## config.mk

```make
export PLATFORM = asap7
export DESIGN_NAME = noc_input_vc_buffer
export DESIGN_NICKNAME = d
export VERILOG_FILES = /design/src/rtl/noc_input_vc_buffer.sv
export SDC_FILE = /design/constraint.sdc
export NUM_CORES = 2
export LEC_CHECK = 0
export BUFFER_PORTS_ARGS = -buffer_cell BUFx2_ASAP7_75t_R
export CAP_MARGIN = 10
export CORE_ASPECT_RATIO = 0.7
export CORE_MARGIN = 3
export CORE_UTILIZATION = 67
export CORNER = BC
export CTS_CLUSTER_DIAMETER = 50
export DETAILED_ROUTE_END_ITERATION = 6
export GPL_TIMING_DRIVEN = 0
export PLACE_DENSITY = 0.91
export SYNTH_ARGS = -nofsm -noshare
export SYNTH_HDL_FRONTEND = slang
export SYNTH_SLANG_ARGS = --single-unit
export TNS_END_PERCENT = 30
```

## constraint.sdc

```tcl
# times in ps, capacitances in fF
create_clock -name noc_clk -period 670 [get_ports noc_clk]
set_input_delay 33.5 -clock noc_clk [delete_from_list [all_inputs] [get_ports noc_clk]]
set_output_delay 33.5 -clock noc_clk [all_outputs]
set_load 1 [all_outputs]
```

## src/rtl/noc_input_vc_buffer.sv

```systemverilog
// Per-port NoC input buffer: one circular FIFO per virtual channel with credit return,
// occupancy reporting, per-VC flush and sticky protocol-error detection.
module noc_input_vc_buffer #(
   parameter int CHANNELS  = 4,
   parameter int DEPTH     = 8,
   parameter int FLIT_W    = 64,
   parameter int THRESHOLD = DEPTH - 2,
   parameter bit SHARED_IN = 1'b1
) (
   input  logic                                          noc_clk,
   input  logic                                          noc_rst,
   input  logic [CHANNELS-1:0]                           in_valid,
   input  logic [(SHARED_IN ? FLIT_W : CHANNELS*FLIT_W)-1:0] in_flit,
   output logic [CHANNELS-1:0]                           in_ready,
   output logic [CHANNELS-1:0]                           in_vc_ready,
   output logic [CHANNELS-1:0]                           credit_out,
   input  logic [CHANNELS-1:0]                           i_clear,
   output logic [CHANNELS-1:0]                           out_valid,
   output logic [CHANNELS*FLIT_W-1:0]                    out_flit,
   input  logic [CHANNELS-1:0]                           out_ready,
   output logic [CHANNELS*$clog2(DEPTH+1)-1:0]           o_occupancy,
   output logic                                          o_proto_err
);

   localparam int ADDR_W = $clog2(DEPTH);
   localparam int PTR_W  = ADDR_W + 1;
   localparam int OCC_W  = $clog2(DEPTH + 1);

   logic [PTR_W-1:0]    wr_ptr [CHANNELS];
   logic [PTR_W-1:0]    rd_ptr [CHANNELS];
   logic [PTR_W-1:0]    count  [CHANNELS];
   logic [FLIT_W-1:0]   mem    [CHANNELS][DEPTH];
   logic [FLIT_W-1:0]   wdata  [CHANNELS];
   logic [CHANNELS-1:0] full;
   logic [CHANNELS-1:0] empty;
   logic [CHANNELS-1:0] push;
   logic [CHANNELS-1:0] pop;
   logic [CHANNELS-1:0] vc_ready_q;
   logic                taken;
   logic                multi_valid;
   logic                ignored_bp;

   for (genvar i = 0; i < CHANNELS; i++) begin : g_vc
      if (SHARED_IN) begin : g_shared
         assign wdata[i] = in_flit[FLIT_W-1:0];
      end else begin : g_ext
         assign wdata[i] = in_flit[i*FLIT_W +: FLIT_W];
      end

      // Pointers carry one extra wrap bit so full and empty are distinguishable.
      assign count[i]       = wr_ptr[i] - rd_ptr[i];
      assign full[i]        = (wr_ptr[i][ADDR_W] != rd_ptr[i][ADDR_W]) &&
                              (wr_ptr[i][ADDR_W-1:0] == rd_ptr[i][ADDR_W-1:0]);
      assign empty[i]       = (wr_ptr[i] == rd_ptr[i]);
      assign in_ready[i]    = !full[i] && !i_clear[i];
      assign in_vc_ready[i] = {{(32-PTR_W){1'b0}}, count[i]} < 32'(THRESHOLD);
      assign out_valid[i]   = !empty[i];
      assign out_flit[i*FLIT_W +: FLIT_W]    = mem[i][rd_ptr[i][ADDR_W-1:0]];
      assign o_occupancy[i*OCC_W +: OCC_W]   = OCC_W'(count[i]);
      assign pop[i]         = out_valid[i] && out_ready[i];
   end

   // On a shared bus only the lowest-index requesting VC that can accept is written.
   always_comb begin
      push  = '0;
      taken = 1'b0;
      for (int i = 0; i < CHANNELS; i++) begin
         if (in_valid[i] && in_ready[i] && !taken) begin
            push[i] = 1'b1;
            taken   = SHARED_IN;
         end
      end
   end

   assign multi_valid = SHARED_IN && ($countones(in_valid) > 1);
   assign ignored_bp  = |(in_valid & ~in_ready & ~vc_ready_q);

   always_ff @(posedge noc_clk) begin
      if (noc_rst) begin
         for (int i = 0; i < CHANNELS; i++) begin
            wr_ptr[i] <= '0;
            rd_ptr[i] <= '0;
         end
         credit_out  <= '0;
         vc_ready_q  <= '1;
         o_proto_err <= 1'b0;
      end else begin
         for (int i = 0; i < CHANNELS; i++) begin
            if (i_clear[i]) begin
               wr_ptr[i] <= '0;
               rd_ptr[i] <= '0;
            end else begin
               if (push[i]) wr_ptr[i] <= wr_ptr[i] + 1'b1;
               if (pop[i])  rd_ptr[i] <= rd_ptr[i] + 1'b1;
            end
         end
         // A pop coinciding with a flush still returns its credit.
         credit_out <= pop;
         vc_ready_q <= in_vc_ready;
         if (multi_valid || ignored_bp) o_proto_err <= 1'b1;
      end
   end

   always_ff @(posedge noc_clk) begin
      for (int i = 0; i < CHANNELS; i++) begin
         if (push[i]) mem[i][wr_ptr[i][ADDR_W-1:0]] <= wdata[i];
      end
   end

endmodule
```

# [After elaboration in Yosys (flattened, before gate mapping)]
# Memory sizes are Yosys's and may differ from the RTL's.
# Cells that the tools add are included.
[totals] regBits=9 mem_bits_rw=2080 inputBits=78 out_inout_bits=289 word_cells=222 n_memories=3
[memory_table] name="mem" depth=4 word_bits=512 read_ports=4 rd_clocked_by_memory_dff=0 wr=1 line="32" source="logic [FLIT_W-1:0] mem [CHANNELS][DEPTH];"
[memory_table] name="rd_ptr" depth=4 word_bits=4 read_ports=4 rd_clocked_by_memory_dff=0 wr=4 line="30" source="logic [PTR_W-1:0] rd_ptr [CHANNELS];"
[memory_table] name="wr_ptr" depth=4 word_bits=4 read_ports=4 rd_clocked_by_memory_dff=0 wr=4 line="29" source="logic [PTR_W-1:0] wr_ptr [CHANNELS];"
[op_classes] addsub=15 n_lt_le_gt_ge=17 n_eq_ne=12 mux=101 bitwise=28 n_reduce_logical=43
[op_table] cell="2-to-1 mux 512 bit" count=10
[op_table] cell="OR reduction 512 bit" count=3
[op_table] cell="binary-select mux 64 bit (select 3 bit)" count=4
[op_table] cell="demux 64 bit (select 3 bit)" count=4
[op_table] cell="2-to-1 mux 64 bit" count=12
[op_table] cell="2-to-1 mux 4 bit" count=16
[op_table] cell="2-to-1 mux 1 bit" count=52
[op_table] cell="adder 4 x 1 -> 4 bit (second input constant)" count=8
[op_table] cell=">= comparator 4 bit (second input constant)" count=8
[op_table] cell="inverter 3 -> 4 bit" count=8
[op_table] cell="logical AND 1 bit" count=23
[op_table] cell="== test 4 bit" count=4
[op_table] cell="less-than comparator 4 x 1 -> 1 bit (second input constant)" count=4
[op_table] cell="less-than comparator 4 x 3 -> 1 bit (second input constant)" count=4
[op_table] cell="bitwise OR 1 bit" count=16
[op_table] cell="subtractor 4 bit" count=4
[op_table] cell="logical NOT 1 bit" count=15
[op_table] cell="== test 3 bit" count=4
[op_table] cell="bitwise AND 4 bit" count=2
[op_table] cell="inverter 4 bit" count=2
[op_table] cell="2-to-1 mux 2 bit" count=3
[op_table] cell="adder 1 x 1 -> 2 bit" count=2
[op_table] cell="inequality test 1 bit" count=4
[op_table] cell="OR reduction 4 bit" count=1
[op_table] cell="other kinds (3)" count=3

# [Logic depth before layout (Yosys ltp)]
[logic_depth] depth_word=20 ltp_mapped=10 depth_no_buf=7

# [Worst setup path after synthesis]
# OpenSTA, ideal clock, no wires.
[synth_path] path_kind="register to output" start="memory rd_ptr[1][0] (netlist bit)" end="output port in_vc_ready[1]" arrival_time_ps=223.2 t_required_ps=636.5 path_slack_ps=413.3 stages_incl_launch_ff=9 path_cell_list="DFFHQNx1 > BUFx2 > INVx1 > BUFx2 > BUFx2 > NAND2x1 > FAx1 > FAx1 > AOI21x1"
[synth_lines] item="from (decl)" line="30"
[synth_lines] item="to (decl)" line="15" source="output logic [CHANNELS-1:0] in_vc_ready,"

==> results.toml <==
[run_status]
status = "finished, final reports clean"

[critical_path]
cp-start-kind = "flip-flop"
worstPathMaxFanout = 10
worstPathArrival_ps = 390
reg2reg_slack_ps = 347
worstSetupPathType = "reg -> out"
worstRegToRegCells = 9
r2r-end = "mem[2][458]$_DFFE_PP_"
end_kind = "output port"
worstReg2RegStart = "wr_ptr[0][1]$_SDFFCE_PN0P_"
crit_start = "rd_ptr[1][0]$_SDFFCE_PN0P_"
crit_end = "in_vc_ready[1]"
required_ps = 637

[drt]
ant_nets = 0
totalWireLength_um = 45800
wire_per_inst_um = 3.51
firstDrtPassIters = 5
wl_m2_um = 12100
routed-wl-m3_um = 20100
vias = 119626
drc = 0
dr.max_layer_used = "M7"
vias_per_cell = 9.16
drtIter0Drc = 3510
route.m4.wl_um = 10500

[die]
fp.dieW_um = 61.9
core_um2 = 2170
fp-row-count = 144
boundaryPins = 367
die_y_um = 45.1
start_util_pct = 67.5
dieArea_um2 = 2790

[place]
dp_hpwl_um = 34400
gp_congestion = 0.686
io_buffer_count = 364
post-place-cells = 12618

[final_layout]
final_common_cell = "DFFHQNx1"
syn_to_final_growth_pct = 7.79
num-nets-final = 12637
diodes = 0
instances_no_fill = 13062
drive_above_1_share_pct = 32.7
final_cell_mix = "DFFHQNx1, BUFx2, AO21x1, INVx1, NAND2x1"

[synthesis]
synth_comb_area_leader = "compound AO/OA/AOI/OAI gates"
synthSimpleGateAreaFrac_pct = 18.3
syn_area_per_cell_um2 = 0.124
seq_area_frac_synth_pct = 41.5
synth_compound_area_share_pct = 29.2
yosysWarnings = 1
synth_xor_area_share_pct = 0.448
syn-cell-area_um2 = 1470
ys_async_sr_fraction_pct = 0
synth_seq_cells = 2089
synthAdderAreaFrac_pct = 0.120
syn-num-nets = 11906
synthFlopType = "DFFHQNx1"
yosysUniqueCellTypes = 36
synthCells = 11820

[sta]
min_period_ps = 423
finalHoldViolations = 0
max_freq_ghz = 2.36
tightest_slew_ps = 116
slew_headroom_pct = 63.8
rsz0062_at_grt = "false"
whs_ps = 10.9
skew_ps = 14.6
finalCritPeriodShare_pct = 63.2
finalSetupViolCount = 0
fin_setup_tns_ps = 0
report.final.slew_viol_count = 0

[clocking]
clk_pin_slew_ps = 19
max-clock-path-buffers = 3
clk_latency_ps = 93
htreeDepth = 3
cts_root_buf = "BUFx16f"
tritoncts = "built"
post_cts.repair.setup_buffers = 0
cts_buffers = 94
cts_sinks = 2089

[global_routing]
grt_pass1_vias = 102681
grt_overflow = 0
grt_max_degree = 29
grt_pass1_wl_um = 64000
gr-usage-all-layers_pct = 18.6

[job]
cap_violations = 0

[power_and_ir_drop]
ir_worst_vdd_mv = 3.74
p_total_mw = 11.8
leakage_nw = 1080
p_per_area_nw_per_um2 = 7480

[min_path]
hold_depth = 5
min_path_type = "in -> reg"
## metal layers
| layer | vias up | GRT usage [%] |
|---|---|---|
| M1 | 41433 | - |
| M5 | 154 | 6.77 |
| M7 | - | 0.106 |
| M4 | 1930 | 10.1 |
| M6 | 14 | 0.163 |
| M3 | 14309 | 35.0 |
| M2 | 61786 | 39.5 |
## cells by family after synthesis
family | after synthesis
fa+ha+maj | 9
flops | 2089
buf+inv | 2555
compound gates | 4196
simple gates | 2930
xor+xnor | 41
## power breakdown
group	switching [mW]	internal, mW	total, mW
sequential	0.324	5.34	5.67
combinational	1.01	1.08	2.09
clock	1.71	2.36	4.07
total	3.04	8.78	11.8
## timing repair
action | in CTS | in global routing
setup endpoints to repair | 0 | 0
hold endpoints to repair | 904 | 0
hold buffers | 271 | 0
gates resized for setup | 0 | 0
## critical path: stages (launching register included)
cell and delay, ps:
DFFHQNx1 43, BUFx2 32, INVx1 17, BUFx2 30, BUFx2 31, NAND2x1 14
FAx1 25, FAx1 66, AOI21x1 19, BUFx2 17
## area by class of cell
class                   instances  area, um^2
plain buffers                1286        97.4
clock buffers                 148        52.4
clock inverters                25        2.84
fillers                      9735         592
inverters                    1269        55.5
multi-input cells            7176         704
flip-flops and latches       2089         609
well taps                     434        12.7
repair buffers                635        46.3
## through the flow
step	utilization (%)	area, um^2	setup slack, ps
after floorplan	-	1470	413
after global placement	69.3	1510	346
after detailed placement	69.3	1510	345
after CTS	72.7	1580	240
after global routing	72.7	1580	238
final	72.7	1580	247
## sequential cells by signal, summed over array words and instances (netlist names)
register and cells:
mem 2048, rd_ptr 16, wr_ptr 16, credit_out 4
vc_ready_q 4, o_proto_err 1
## Yosys cell counts, types with 8 or more instances
| cell type | number | share of area, % |
|---|---|---|
| AND2x2 | 89 | 0.53 |
| AND2x4 | 8 | 0.080 |
| AND3x1 | 33 | 0.20 |
| AND4x1 | 586 | 4.1 |
| AND5x1 | 16 | 0.13 |
| AO21x1 | 1653 | 9.9 |
| AO21x2 | 202 | 1.4 |
| AOI21x1 | 647 | 5.1 |
| BUFx2 | 1151 | 5.7 |
| BUFx3 | 120 | 0.72 |
| DFFHQNx1 | 2089 | 42 |
| FAx1 | 8 | 0.11 |
| INVx1 | 1266 | 3.8 |
| NAND2x1 | 919 | 5.5 |
| NOR2x1 | 463 | 2.8 |
| OA211x2 | 784 | 6.2 |
| OA21x2 | 772 | 5.4 |
| OAI21x1 | 128 | 1.0 |
| OR2x2 | 132 | 0.79 |
| OR3x1 | 600 | 3.6 |
| OR4x1 | 72 | 0.50 |
| XNOR2x2 | 28 | 0.31 |
| XOR2x2 | 13 | 0.14 |
## worst min path at each step
| stage | start | end | slack (ps) |
|---|---|---|---|
| after detailed placement | mem[1][373]$_DFFE_PP_ | mem[1][373]$_DFFE_PP_ | 44 |
| after global routing | in_flit[37] | mem[2][165]$_DFFE_PP_ | 7 |
| after global placement | mem[1][340]$_DFFE_PP_ | mem[1][340]$_DFFE_PP_ | 44 |
| final | in_flit[37] | mem[2][101]$_DFFE_PP_ | 11 |
| after CTS | in_flit[2] | mem[2][130]$_DFFE_PP_ | 0.002 |
| after floorplan | out_ready[0] | credit_out[0]$_SDFF_PP0_ | 34 |
(Power assumes the default switching activity.)
